`config.mk`:
```
export PLATFORM = asap7
export DESIGN_NAME = pin_entry_sequencer_flat
export DESIGN_NICKNAME = d
export VERILOG_FILES = /design/src/rtl/pin_entry_sequencer_if.sv /design/src/rtl/pin_entry_sequencer.sv /design/src/flat_wrapper.sv
export SDC_FILE = /design/constraint.sdc
export NUM_CORES = 1
export LEC_CHECK = 0
export BUFFER_PORTS_ARGS = -buffer_cell BUFx2_ASAP7_75t_R
export CORE_MARGIN = 1.2
export CORE_UTILIZATION = 30
export CORNER = WC
export DETAILED_ROUTE_END_ITERATION = 7
export GPL_TIMING_DRIVEN = 1
export HOLD_SLACK_MARGIN = 2.0
export PLACE_DENSITY = 0.55
export SYNTH_ARGS = -nofsm -noshare
export SYNTH_HDL_FRONTEND = slang
export SYNTH_SLANG_ARGS = --single-unit
```
`constraint.sdc`:
```
# times in ps, capacitances in fF
create_clock -name clk -period 390 [get_ports clk]
set_input_delay 0 -clock clk [delete_from_list [all_inputs] [get_ports clk]]
set_output_delay 0 -clock clk [all_outputs]
set_load 1 [all_outputs]
```
`src/rtl/pin_entry_sequencer_if.sv`:
```
// Keypad / comparator bundle for pin_entry_sequencer.
// master: keypad + comparator side (drives keys and the verdict).
// slave : the sequencer (consumes keys, presents the PIN and status).
interface pin_entry_sequencer_if;
  logic       key_valid;
  logic [3:0] key_code;
  logic       unlocked;
  logic [3:0] digit1;
  logic [3:0] digit2;
  logic [3:0] digit3;
  logic [3:0] digit4;
  logic [2:0] entry_count;
  logic       access_granted;
  logic       access_denied;
  logic       locked_out;
  logic [3:0] fail_count;

  modport master (
    output key_valid, key_code, unlocked,
    input  digit1, digit2, digit3, digit4, entry_count,
    input  access_granted, access_denied, locked_out, fail_count
  );

  modport slave (
    input  key_valid, key_code, unlocked,
    output digit1, digit2, digit3, digit4, entry_count,
    output access_granted, access_denied, locked_out, fail_count
  );
endinterface

```
`src/rtl/pin_entry_sequencer.sv`:
```
// pin_entry_sequencer: keypad front end for the 4-digit lock comparator.
// Assembles a 4-digit PIN, presents it to the comparator only while in CHECK,
// samples the verdict, then grants access or counts a failure. Repeated
// failures trigger a timed lockout.
// Optional feature macro: PIN_ENTRY_TIMEOUT_EN (clears a partial entry after
// TIMEOUT_CYCLES idle cycles; without it a partial entry is held forever).
module pin_entry_sequencer #(
  parameter int unsigned RESULT_LATENCY = 1,
  parameter int unsigned GRANT_CYCLES   = 16,
  parameter int unsigned MAX_FAILS      = 3,
  parameter int unsigned LOCKOUT_CYCLES = 1024,
  parameter int unsigned TIMEOUT_CYCLES = 4096
) (
  input logic                  clk,
  input logic                  reset,
  pin_entry_sequencer_if.slave bus
);

  localparam int unsigned WAIT_W  = (RESULT_LATENCY < 1) ? 1 : $clog2(RESULT_LATENCY + 1);
  localparam int unsigned GRANT_W = (GRANT_CYCLES < 2) ? 1 : $clog2(GRANT_CYCLES + 1);
  localparam int unsigned LOCK_W  = (LOCKOUT_CYCLES < 2) ? 1 : $clog2(LOCKOUT_CYCLES + 1);

  typedef enum logic [1:0] {
    ST_ENTRY   = 2'd0,
    ST_CHECK   = 2'd1,
    ST_GRANTED = 2'd2,
    ST_LOCKOUT = 2'd3
  } state_t;

  // Saturating increment of the 4-bit failure counter.
  function automatic logic [3:0] sat_inc4(input logic [3:0] v);
    logic [3:0] r;
    if (v == 4'hF) begin
      r = 4'hF;
    end else begin
      r = v + 4'd1;
    end
    return r;
  endfunction

  state_t              state_q, state_d;
  logic [3:0][3:0]     pin_q, pin_d;          // index 0 holds digit1
  logic [2:0]          entry_count_q, entry_count_d;
  logic [WAIT_W-1:0]   wait_cnt_q, wait_cnt_d;
  logic [GRANT_W-1:0]  grant_cnt_q, grant_cnt_d;
  logic [LOCK_W-1:0]   lock_cnt_q, lock_cnt_d;
  logic [3:0]          fail_count_q, fail_count_d;
  logic                access_granted_q, access_granted_d;
  logic                access_denied_q, access_denied_d;
  logic                locked_out_q, locked_out_d;
  logic [3:0][3:0]     digit_q, digit_d;
  logic                fail_event_s;
  logic [3:0]          fail_next_s;

`ifdef PIN_ENTRY_TIMEOUT_EN
  localparam int unsigned IDLE_W = (TIMEOUT_CYCLES < 2) ? 1 : $clog2(TIMEOUT_CYCLES + 1);
  logic [IDLE_W-1:0]   idle_cnt_q, idle_cnt_d;
`endif

  // Next-state, buffer, counters and registered-output values.
  always_comb begin
    state_d          = state_q;
    pin_d            = pin_q;
    entry_count_d    = entry_count_q;
    wait_cnt_d       = wait_cnt_q;
    grant_cnt_d      = grant_cnt_q;
    lock_cnt_d       = lock_cnt_q;
    fail_count_d     = fail_count_q;
    fail_event_s     = 1'b0;
    fail_next_s      = sat_inc4(fail_count_q);

    case (state_q)
      ST_ENTRY: begin
        if (bus.key_valid) begin
          if (bus.key_code <= 4'h9) begin
            // A full buffer ignores further digits; it never shifts.
            if (entry_count_q < 3'd4) begin
              pin_d[entry_count_q[1:0]] = bus.key_code;
              entry_count_d             = entry_count_q + 3'd1;
            end else begin
              entry_count_d = entry_count_q;
            end
          end else if (bus.key_code == 4'hA) begin
            pin_d         = {4{4'h0}};
            entry_count_d = 3'd0;
          end else if (bus.key_code == 4'hB) begin
            if (entry_count_q == 3'd4) begin
              state_d    = ST_CHECK;
              wait_cnt_d = '0;
            end else begin
              // Enter on a short entry counts as a wrong PIN.
              fail_event_s  = 1'b1;
              pin_d         = {4{4'h0}};
              entry_count_d = 3'd0;
            end
          end else begin
            state_d = ST_ENTRY;
          end
        end else begin
          state_d = ST_ENTRY;
        end
      end

      ST_CHECK: begin
        if (wait_cnt_q == WAIT_W'(RESULT_LATENCY)) begin
          pin_d         = {4{4'h0}};
          entry_count_d = 3'd0;
          if (bus.unlocked) begin
            state_d      = ST_GRANTED;
            grant_cnt_d  = '0;
            fail_count_d = 4'd0;
          end else begin
            fail_event_s = 1'b1;
          end
        end else begin
          wait_cnt_d = wait_cnt_q + WAIT_W'(1);
        end
      end

      ST_GRANTED: begin
        fail_count_d = 4'd0;
        if (grant_cnt_q == GRANT_W'(GRANT_CYCLES - 1)) begin
          state_d     = ST_ENTRY;
          grant_cnt_d = '0;
        end else begin
          grant_cnt_d = grant_cnt_q + GRANT_W'(1);
        end
      end

      ST_LOCKOUT: begin
        if (lock_cnt_q == LOCK_W'(LOCKOUT_CYCLES - 1)) begin
          state_d      = ST_ENTRY;
          lock_cnt_d   = '0;
          fail_count_d = 4'd0;
        end else begin
          lock_cnt_d = lock_cnt_q + LOCK_W'(1);
        end
      end

      default: begin
        state_d       = ST_ENTRY;
        pin_d         = {4{4'h0}};
        entry_count_d = 3'd0;
      end
    endcase

    // Shared failure handling for short entries and wrong PINs.
    if (fail_event_s) begin
      fail_count_d = fail_next_s;
      if (fail_next_s >= 4'(MAX_FAILS)) begin
        state_d    = ST_LOCKOUT;
        lock_cnt_d = '0;
      end else begin
        state_d = ST_ENTRY;
      end
    end else begin
      fail_count_d = fail_count_d;
    end

`ifdef PIN_ENTRY_TIMEOUT_EN
    // Idle timer only runs on a partial entry; any key restarts it.
    idle_cnt_d = '0;
    if ((state_q == ST_ENTRY) && (entry_count_q != 3'd0) && !bus.key_valid) begin
      if (idle_cnt_q == IDLE_W'(TIMEOUT_CYCLES - 1)) begin
        pin_d         = {4{4'h0}};
        entry_count_d = 3'd0;
        idle_cnt_d    = '0;
      end else begin
        idle_cnt_d = idle_cnt_q + IDLE_W'(1);
      end
    end else begin
      idle_cnt_d = '0;
    end
`endif

    // Outputs are registered from the next state so they line up with it.
    access_granted_d = (state_d == ST_GRANTED);
    locked_out_d     = (state_d == ST_LOCKOUT);
    access_denied_d  = fail_event_s;
    if (state_d == ST_CHECK) begin
      digit_d = pin_d;
    end else begin
      // 0xF never appears in a valid code, so no match is possible.
      digit_d = {4{4'hF}};
    end
  end

  // State, buffer, counters and output registers with synchronous reset.
  always_ff @(posedge clk) begin
    if (reset) begin
      state_q          <= ST_ENTRY;
      pin_q            <= {4{4'h0}};
      entry_count_q    <= 3'd0;
      wait_cnt_q       <= '0;
      grant_cnt_q      <= '0;
      lock_cnt_q       <= '0;
      fail_count_q     <= 4'd0;
      access_granted_q <= 1'b0;
      access_denied_q  <= 1'b0;
      locked_out_q     <= 1'b0;
      digit_q          <= {4{4'hF}};
    end else begin
      state_q          <= state_d;
      pin_q            <= pin_d;
      entry_count_q    <= entry_count_d;
      wait_cnt_q       <= wait_cnt_d;
      grant_cnt_q      <= grant_cnt_d;
      lock_cnt_q       <= lock_cnt_d;
      fail_count_q     <= fail_count_d;
      access_granted_q <= access_granted_d;
      access_denied_q  <= access_denied_d;
      locked_out_q     <= locked_out_d;
      digit_q          <= digit_d;
    end
  end

`ifdef PIN_ENTRY_TIMEOUT_EN
  // Idle counter register for the partial-entry timeout.
  always_ff @(posedge clk) begin
    if (reset) begin
      idle_cnt_q <= '0;
    end else begin
      idle_cnt_q <= idle_cnt_d;
    end
  end
`else
  // Partial entries are held indefinitely; no idle counter exists.
`endif

  assign bus.digit1         = digit_q[0];
  assign bus.digit2         = digit_q[1];
  assign bus.digit3         = digit_q[2];
  assign bus.digit4         = digit_q[3];
  assign bus.entry_count    = entry_count_q;
  assign bus.access_granted = access_granted_q;
  assign bus.access_denied  = access_denied_q;
  assign bus.locked_out     = locked_out_q;
  assign bus.fail_count     = fail_count_q;

endmodule

```
`src/flat_wrapper.sv`:
```
// flat-port wrapper written by rule: the top's interface ports become plain ports
module pin_entry_sequencer_flat 
#(
  parameter int unsigned RESULT_LATENCY = 1,
  parameter int unsigned GRANT_CYCLES   = 16,
  parameter int unsigned MAX_FAILS      = 3,
  parameter int unsigned LOCKOUT_CYCLES = 1024,
  parameter int unsigned TIMEOUT_CYCLES = 4096
)
  (clk, reset, bus_key_valid, bus_key_code, bus_unlocked, bus_digit1, bus_digit2, bus_digit3, bus_digit4, bus_entry_count, bus_access_granted, bus_access_denied, bus_locked_out, bus_fail_count);
  pin_entry_sequencer_if bus_i ();
  input logic clk;
  input logic reset;
  input wire logic [$bits(bus_i.key_valid)-1:0] bus_key_valid;
  input wire logic [$bits(bus_i.key_code)-1:0] bus_key_code;
  input wire logic [$bits(bus_i.unlocked)-1:0] bus_unlocked;
  output wire logic [$bits(bus_i.digit1)-1:0] bus_digit1;
  output wire logic [$bits(bus_i.digit2)-1:0] bus_digit2;
  output wire logic [$bits(bus_i.digit3)-1:0] bus_digit3;
  output wire logic [$bits(bus_i.digit4)-1:0] bus_digit4;
  output wire logic [$bits(bus_i.entry_count)-1:0] bus_entry_count;
  output wire logic [$bits(bus_i.access_granted)-1:0] bus_access_granted;
  output wire logic [$bits(bus_i.access_denied)-1:0] bus_access_denied;
  output wire logic [$bits(bus_i.locked_out)-1:0] bus_locked_out;
  output wire logic [$bits(bus_i.fail_count)-1:0] bus_fail_count;
  assign bus_i.key_valid = bus_key_valid;
  assign bus_i.key_code = bus_key_code;
  assign bus_i.unlocked = bus_unlocked;
  assign bus_digit1 = bus_i.digit1;
  assign bus_digit2 = bus_i.digit2;
  assign bus_digit3 = bus_i.digit3;
  assign bus_digit4 = bus_i.digit4;
  assign bus_entry_count = bus_i.entry_count;
  assign bus_access_granted = bus_i.access_granted;
  assign bus_access_denied = bus_i.access_denied;
  assign bus_locked_out = bus_i.locked_out;
  assign bus_fail_count = bus_i.fail_count;
  pin_entry_sequencer #(.RESULT_LATENCY(RESULT_LATENCY), .GRANT_CYCLES(GRANT_CYCLES), .MAX_FAILS(MAX_FAILS), .LOCKOUT_CYCLES(LOCKOUT_CYCLES), .TIMEOUT_CYCLES(TIMEOUT_CYCLES)) u_core (.clk(clk), .reset(reset), .bus(bus_i));
endmodule
```
`asap7_excerpts/config.mk`:
```
# Excerpt of asap7/config.mk
# A value set with ?= is a default, which the design's own settings replace.
export DONT_USE_CELLS          = *x1p*_ASAP7* *xp*_ASAP7*
export DONT_USE_CELLS          += SDF* ICG*
export MIN_ROUTING_LAYER       ?= M2
export MIN_CLK_ROUTING_LAYER   ?= M4
export MAX_ROUTING_LAYER       ?= M7
```
`asap7_excerpts/tech.lef`:
```
# Excerpt of asap7/lef/asap7_tech_1x_201209.lef
LAYER M1
  TYPE ROUTING ;
  DIRECTION VERTICAL ;
  PITCH 0.036 ;
  WIDTH 0.018 ;
END M1
LAYER M2
  TYPE ROUTING ;
  DIRECTION HORIZONTAL ;
  WIDTH 0.018 ;
  PITCH 0.045 0.036 ;
END M2
LAYER M3
  TYPE ROUTING ;
  DIRECTION VERTICAL ;
  PITCH 0.036 ;
  WIDTH 0.018 ;
END M3
LAYER M4
  TYPE ROUTING ;
  DIRECTION HORIZONTAL ;
  PITCH 0.048 ;
  WIDTH 0.024 ;
END M4
LAYER M5
  TYPE ROUTING ;
  DIRECTION VERTICAL ;
  PITCH 0.048 ;
  WIDTH 0.024 ;
END M5
LAYER M6
  TYPE ROUTING ;
  DIRECTION HORIZONTAL ;
  PITCH 0.064 ;
  WIDTH 0.032 ;
END M6
LAYER M7
  TYPE ROUTING ;
  DIRECTION VERTICAL ;
  PITCH 0.064 ;
  WIDTH 0.032 ;
  TYPE ROUTING ;
  DIRECTION VERTICAL ;
END M7
# Excerpt of asap7/lef/asap7sc7p5t_28_R_1x_220121a.lef
SITE asap7sc7p5t
  CLASS CORE ;
  SIZE 0.054 BY 0.270 ;
END asap7sc7p5t
```
`asap7_excerpts/setRC.tcl`:
```
# Excerpt of asap7/setRC.tcl
# kohm/um and fF/um, for estimates until the routed wires are extracted.
set_layer_rc -layer M2 -resistance 4.62311E-02 -capacitance 1.84542E-01
set_layer_rc -layer M3 -resistance 3.63251E-02 -capacitance 1.53955E-01
set_layer_rc -layer M4 -resistance 2.03083E-02 -capacitance 1.89434E-01
set_layer_rc -layer M5 -resistance 1.93005E-02 -capacitance 1.71593E-01
set_layer_rc -layer M6 -resistance 1.18619E-02 -capacitance 1.76146E-01
set_layer_rc -layer M7 -resistance 1.25311E-02 -capacitance 1.47030E-01
set_wire_rc -signal -resistance 3.23151E-02 -capacitance 1.73323E-01
set_wire_rc -clock -resistance 5.13971E-02 -capacitance 1.44549E-01
```
`asap7_excerpts/cells.lib`:
```
/* Excerpt of the cell library that the flow read, with its values unchanged. Cells: for some kinds
   of gate, the type with the most instances after synthesis. Some cells of the worst setup path
   after layout are included. Delay tables are given for some arcs of that path, cut to the rows and
   columns near its slews and loads. The other tables are samples, cut to their first index points.
   Units and nominal conditions, the same in each file, are given once. Everything else is left out.
   */
/* asap7/lib/NLDM/asap7sc7p5t_INVBUF_RVT_SS_nldm_220122.lib.gz */
library (asap7sc7p5t_INVBUF_RVT_SS_nldm_211120) {
  delay_model : table_lookup;
  capacitive_load_unit (1,ff);
  leakage_power_unit : "1pW";
  time_unit : "1ps";
  voltage_unit : "1V";
  nom_temperature : 100;
  nom_voltage : 0.63;
  operating_conditions (PVT_0P63V_100C) {
    process : 1;
    temperature : 100;
    voltage : 0.63;
  }
  lu_table_template (delay_template_7x7_x1) {
    variable_1 : input_net_transition;
    variable_2 : total_output_net_capacitance;
  }
  cell (BUFx3_ASAP7_75t_R) {
    area : 0.08748;
    pin (Y) {
      direction : output;
      function : "A";
      timing () {
        related_pin : "A";
        timing_sense : positive_unate;
        timing_type : combinational;
        cell_fall (delay_template_7x7_x1) {
          index_1 ("20, 40, 80, 160");
          index_2 ("1.44, 2.88");
          values ( \
            "30.0864, 33.4763", \
            "37.0392, 40.4033", \
            "47.6339, 51.3206", \
            "61.529, 65.5229" \
          );
        }
      }
    }
    pin (A) {
      direction : input;
      capacitance : 0.587707;
    }
  }
  cell (INVx1_ASAP7_75t_R) {
    area : 0.04374;
    leakage_power () {
      value : 707.158;
    }
    pin (Y) {
      direction : output;
      function : "!A";
    }
    pin (A) {
      direction : input;
      capacitance : 0.578766;
    }
  }
}
/* asap7/lib/NLDM/asap7sc7p5t_SEQ_RVT_SS_nldm_220123.lib */
library (asap7sc7p5t_SEQ_RVT_SS_nldm_220123) {
  lu_table_template (delay_template_7x7) {
    variable_1 : input_net_transition;
    variable_2 : total_output_net_capacitance;
  }
  power_lut_template (passive_power_template_7x1) {
    variable_1 : input_transition_time;
  }
  cell (DFFHQNx1_ASAP7_75t_R) {
    area : 0.2916;
    leakage_power () {
      value : 3148.24;
    }
    pin (QN) {
      direction : output;
      function : "IQN";
      timing () {
        related_pin : "CLK";
        timing_sense : non_unate;
        timing_type : rising_edge;
        cell_fall (delay_template_7x7) {
          index_1 ("20, 40");
          index_2 ("1.44, 2.88, 5.76");
          values ( \
            "82.6789, 95.7604, 114.813", \
            "89.5065, 102.591, 121.647" \
          );
        }
      }
    }
    pin (CLK) {
      direction : input;
      capacitance : 0.446638;
      internal_power () {
        when : "(!D * !QN)";
        fall_power (passive_power_template_7x1) {
          index_1 ("5, 10");
          values ( \
            "0.451302, 0.449199" \
          );
        }
      }
    }
    pin (D) {
      direction : input;
      capacitance : 0.524726;
    }
    ff (IQN,IQNN) {
      clocked_on : "CLK";
      next_state : "!D";
    }
  }
}
/* asap7/lib/NLDM/asap7sc7p5t_SIMPLE_RVT_SS_nldm_211120.lib.gz */
library (asap7sc7p5t_SIMPLE_RVT_SS_nldm_211120) {
  lu_table_template (delay_template_7x7_x1) {
    variable_1 : input_net_transition;
    variable_2 : total_output_net_capacitance;
  }
  power_lut_template (power_template_7x7_x1) {
    variable_1 : input_transition_time;
    variable_2 : total_output_net_capacitance;
  }
  cell (AND3x2_ASAP7_75t_R) {
    area : 0.10206;
    pin (Y) {
      direction : output;
      function : "(A * B * C)";
      timing () {
        related_pin : "B";
        timing_sense : positive_unate;
        timing_type : combinational;
        cell_fall (delay_template_7x7_x1) {
          index_1 ("20, 40, 80");
          index_2 ("1.44, 2.88, 5.76");
          values ( \
            "30.6019, 35.0085, 42.6928", \
            "37.4203, 41.8684, 49.5852", \
            "47.7157, 52.467, 60.412" \
          );
        }
      }
    }
    pin (A) {
      direction : input;
      capacitance : 0.548068;
    }
    pin (B) {
      direction : input;
      capacitance : 0.509482;
    }
    pin (C) {
      direction : input;
      capacitance : 0.542222;
    }
  }
  cell (NAND2x1_ASAP7_75t_R) {
    area : 0.08748;
    leakage_power () {
      value : 1019.9;
    }
    pin (Y) {
      direction : output;
      function : "(!A) + (!B)";
      internal_power () {
        related_pin : "B";
        rise_power (power_template_7x7_x1) {
          index_1 ("5, 10");
          index_2 ("0.72, 1.44");
          values ( \
            "0.154834, 0.159677", \
            "0.148475, 0.154539" \
          );
        }
      }
    }
    pin (A) {
      direction : input;
      capacitance : 0.924899;
    }
    pin (B) {
      direction : input;
      capacitance : 0.924444;
    }
  }
  cell (OR5x1_ASAP7_75t_R) {
    area : 0.11664;
    pin (Y) {
      direction : output;
      function : "(A) + (B) + (C) + (D) + (E)";
      timing () {
        related_pin : "B";
        timing_sense : positive_unate;
        timing_type : combinational;
        cell_fall (delay_template_7x7_x1) {
          index_1 ("5, 10, 20");
          index_2 ("0.72, 1.44, 2.88");
          values ( \
            "63.3531, 70.4435, 81.6111", \
            "64.3206, 71.3741, 82.5929", \
            "66.0854, 73.1558, 84.3325" \
          );
        }
      }
    }
    pin (A) {
      direction : input;
      capacitance : 0.483058;
    }
    pin (B) {
      direction : input;
      capacitance : 0.434739;
    }
    pin (C) {
      direction : input;
      capacitance : 0.433194;
    }
    pin (D) {
      direction : input;
      capacitance : 0.434474;
    }
    pin (E) {
      direction : input;
      capacitance : 0.47167;
    }
  }
}
```
* Use of the excerpt's cells after synthesis
Instances and area:
- DFFHQNx1 | number 61, area of all instances 17.788 µm²
- INVx1 | number 40, area of all instances 1.750 µm²
- NAND2x1 | number 30, area of all instances 2.624 µm²
- BUFx3 | number 8, area of all instances 0.700 µm²
- OR5x1 | number 5, area of all instances 0.583 µm²
- AND3x2 | number 3, area of all instances 0.306 µm²
- types not in the excerpt (27) | number 223, area of all instances 23.299 µm²
- total | number 370, area of all instances 47.050 µm²

* Worst setup path after layout, arc by arc
Loads are pin plus wire capacitance. Wire resistance can move a delay away from a plain table lookup.
Launch: path type reg-to-reg, launch clock arrival 92.8 ps
Arcs:
- DFFHQNx1 | pins CLK to QN, edges rise to fall, input wire delay 0.0 ps, input slew 34.4 ps, fanout 2, output load 1.62 fF, cell delay 89.1 ps, output arrival 182.0 ps
- BUFx3 | pins A to Y, edges fall to fall, input wire delay 0.2 ps, input slew 42.2 ps, fanout 2, output load 1.90 fF, cell delay 38.7 ps, output arrival 220.9 ps
- BUFx6f | pins A to Y, edges fall to fall, input wire delay 0.1 ps, input slew 14.7 ps, fanout 2, output load 1.25 fF, cell delay 25.1 ps, output arrival 246.0 ps
- OR5x1 | pins B to Y, edges fall to fall, input wire delay 0.1 ps, input slew 9.4 ps, fanout 4, output load 2.51 fF, cell delay 79.5 ps, output arrival 325.6 ps
- OR3x1 | pins B to Y, edges fall to fall, input wire delay 0.2 ps, input slew 46.0 ps, fanout 3, output load 2.16 fF, cell delay 61.1 ps, output arrival 386.9 ps
- OR3x1 | pins B to Y, edges fall to fall, input wire delay 0.2 ps, input slew 34.1 ps, fanout 2, output load 1.39 fF, cell delay 53.8 ps, output arrival 440.9 ps
- OA21x2 | pins A1 to Y, edges fall to fall, input wire delay 0.1 ps, input slew 25.6 ps, fanout 3, output load 1.90 fF, cell delay 42.9 ps, output arrival 483.8 ps
- AND3x2 | pins B to Y, edges fall to fall, input wire delay 0.1 ps, input slew 20.3 ps, fanout 1, output load 0.59 fF, cell delay 28.1 ps, output arrival 512.0 ps
End of the path: data arrival time 512.1 ps, data required time 480.5 ps, slack -31.5 ps

==> flow_summary_export.csv <==
group,metric,value,unit
outcome,outcome,"finished, violations left",
outcome,violations,"negative setup slack",
drt,m3_length,490,um
sta,min_period_over_period,1.081,
die,start_util,0.3104,
global_routing,gr-total-overflow,0,
global_routing,grt_use_total,0.05714,
critical_path,reg2regPathDepth,7,
cts,clk_pin_slew,34,ps
synth,yosys-top-cells-area,"DFFHQNx1, NAND2x1, OA21x2",
critical_path,path_delay_family,"simple AND/OR/NAND/NOR gates",
final_layout,antenna_cells,0,
critical_path,critPathRequiredTime,481,ps
placement,io_buffers,33,
critical_path,cp_cell_sequence,"BUFx3, BUFx6f, OR5x1, OR3x1, OR3x1, OA21x2, AND3x2",
final_layout,finalNonFillerCells,568,
die,die-height,14.92,um
sta,setup_ws,-31.54,ps
cts,clkLatencyLatePin,93,ps
critical_path,critical_path_peak_fanout,4,
critical_path,cp_slowest_cell,"DFFHQNx1",
placement,dp.cells,536,
synth,syn_avg_cell_area,0.1272,um^2
critical_path,critPathMaxStageDelay,89,ps
cts,cts_made_buffers,9,
synth,synth_seq_area_share,0.3781,
drt,via_count,3601,
drt,drt_wl_total,994,um
critical_path,path_class,"flop to flop",
drt,wl_m2,409,um
pwr,irDropWorstVdd,1.615,mV
synth,synth_area,47.05,um^2
sta,worstMarginPinSlew,125.3,ps
cts,cts_tree,"built",
synth,yosysUniqueCellTypes,33,
critical_path,crit_top_cell,"OR3x1",
global_routing,grt_max_degree,12,
final_layout,seq_area,17.79,um^2
sta,finClkSkew,6.479,ps
drt,drtPass1Iterations,3,
placement,dp_hpwl,760.4,um
drt,drt.antenna.violating_nets,0,
drt,wl_per_cell,1.750,um
critical_path,end_kind,"flop",
sta,rsz0062_at_grt,"yes",
flow_run,max-cap-violations,0,
sta,slew_headroom,0.6083,
sta,finalSetupTns,-476.9,ps
critical_path,r2r_slack,-32,ps
drt,avgViaCountPerCell,6.340,
synth,yosys_warnings,1,
synth,yosysTopAreaCellShare,0.3781,
critical_path,r2r_end,"u_core.lock_cnt_q[2]",
global_routing,grt_pass1_vias,3428,
synth,synth_common_cells,"DFFHQNx1, INVx1, NAND2x1",
critical_path,r2r_start,"u_core.lock_cnt_q[1]",
final_layout,area_growth,25.91,%
drt,drc,0,
global_routing,grt_pass1_wl,1634,um
cts,clockBufferDepth,2,
sta,drv_slew,0,
placement,dp_slack,-36.91,ps
cts,ctsHtreeMaxLevel,3,
synth,synth_most_common_cell,"DFFHQNx1",
pwr,p_per_area,5031,nW/um^2
synth,syn-num-nets,378,
worst_hold_path,min_from,"bus_key_code[0]",
final_layout,final_cell_area,59.24,um^2
final_layout,multi_input_area,25.98,um^2
synth,synth_top_area_cell,"DFFHQNx1",
drt,routed-wl-m4,68,um
worst_hold_path,hp-class,"input port to flop",
die,io_pins,34,
sta,fmax,2372,MHz
worst_hold_path,whs_endpoint,"u_core.pin_q[12]",
final_layout,fin_nets,481,
placement,place.gp.congestion,0.5341,
synth,synth_top_flop_cell,"DFFHQNx1",
final_layout,fillers,762,
die,core_area,151.6,um^2
cts,ctsRootBufferMaster,"BUFx4",
sta,period_needed,421.5,ps
die,num_rows,45,
worst_hold_path,holdPathStages,4,
pwr,power_leakage,0.8307,uW
die,die_width,14.92,um
sta,hold_viol,0,
final_layout,drive_gt1_frac,0.4561,
synth,syn_inst,370,
critical_path,worstPathArrival,512,ps
placement,placed_cell_area,55.45,um^2
drt,first_iter_violations,94,
die,die_area,222.7,um^2
critical_path,startpoint_type,"flop",
synth,ys_ff_latch,61,
critical_path,critPathBufInv,2,
sta,finalSetupViolations,28,
synth,synthArstFlopShare,0,
cts,cts_num_sinks,61,
layer usage:
| metal | global-route usage | vias to the layer above | share of wire |
|---|---|---|---|
| M1 | - | 1494 | - |
| M2 | 0.1223 | 1932 | 0.41 |
| M3 | 0.1139 | 143 | 0.49 |
| M4 | 0.02534 | 32 | 0.068 |
| M5 | 0.01584 | 0 | 0.025 |
| M6 | 0 | 0 | 0 |
| M7 | 0 | - | 0 |
timing repair:
action / in CTS / in global routing
setup buffers: 6 / 5
hold buffers: 5 / 0
gates cloned: 0 / 0
hold endpoints to repair: 11 / 0
endpoints found under the setup margin: 33 / 36
pin swaps: 11 / 18
resized for setup: 10 / 8
worst max path at each step:
stage	start	slack [ps]	to	cells after the start
6_report	u_core.lock_cnt_q[1]	-32	u_core.lock_cnt_q[2]	7
2_1_floorplan	u_core.lock_cnt_q[3]	-29	u_core.bus.locked_out	6
4_1_cts	u_core.lock_cnt_q[9]	-31	u_core.bus.digit3[1]	5
3_5_place_dp	u_core.lock_cnt_q[6]	-37	u_core.bus.digit2[1]	5
5_1_grt	u_core.lock_cnt_q[1]	-39	u_core.lock_cnt_q[2]	7
3_3_place_gp	u_core.lock_cnt_q[7]	-31	u_core.bus.digit3[1]	5
sequential cells by signal, summed over array words and instances (netlist names):
register                   flops
u_core.bus.digit1              4
u_core.wait_cnt_q              1
u_core.bus.entry_count         3
u_core.bus.access_denied       1
u_core.bus.locked_out          1
u_core.pin_q                  16
u_core.bus.digit3              4
u_core.bus.access_granted      1
u_core.bus.digit4              4
u_core.state_q                 2
u_core.grant_cnt_q             5
u_core.bus.digit2              4
u_core.lock_cnt_q             11
u_core.bus.fail_count          4
cell families after synthesis:
kind of cell,share of synthesized area
and+or+nand+nor,0.2780
xor gates and xnor gates,0.003409
AOI/OAI and AO/OA,0.2625
DFF,0.3781
buffers and inverters,0.07809
through the flow:
stage	util	hold slack, ps	total power, uW
finish	0.3909	12.93	298.0
global route	0.3909	8.847	307.3
CTS	0.3871	7.870	300.2
detailed placement	0.3658	47.59	181.9
global placement	0.3658	46.98	181.8
floorplan	-	50.99	176.7
worst register-to-register path: stages (launching register included):
cell      delay, ps
DFFHQNx1         89
BUFx3            39
BUFx6f           25
OR5x1            80
OR3x1            61
OR3x1            54
OA21x2           43
AND3x2           28
layout make-up:
type | count | area share
Clock buffer | 12 | 0.02683
Clock inverter | 4 | 0.005415
Inverter | 41 | 0.03052
Multi-Input combinational cell | 244 | 0.4386
Sequential cell | 61 | 0.3003
Tap cell | 90 | 0.04430
Timing Repair Buffer | 116 | 0.1541
layout by cell type, fill, tap and decap left out, types with 5 or more instances in the layout:
| master | count |
|---|---|
| BUFx4 | 9 |
| OR4x1 | 8 |
| OA211x2 | 12 |
| BUFx3 | 16 |
| OAI22x1 | 5 |
| NAND2x1 | 27 |
| AOI211x1 | 7 |
| BUFx6f | 6 |
| AND4x1 | 8 |
| AND3x1 | 9 |
| BUFx2 | 94 |
| OAI21x1 | 12 |
| NOR2x1 | 6 |
| AO21x1 | 21 |
| OR3x1 | 24 |
| AND2x2 | 19 |
| INVx1 | 40 |
| OR5x1 | 5 |
| DFFHQNx1 | 61 |
| OA21x2 | 24 |
| OR2x2 | 14 |
| AOI21x1 | 16 |
power breakdown:
group	internal, uW	switching (uW)	total [uW]
Combinational	12.1	15.3	28.1
Clock	63.5	57.4	121
Sequential	147	1.46	149
Total	223	74.2	298
Note: power is estimated with default switching activity, not from simulation.
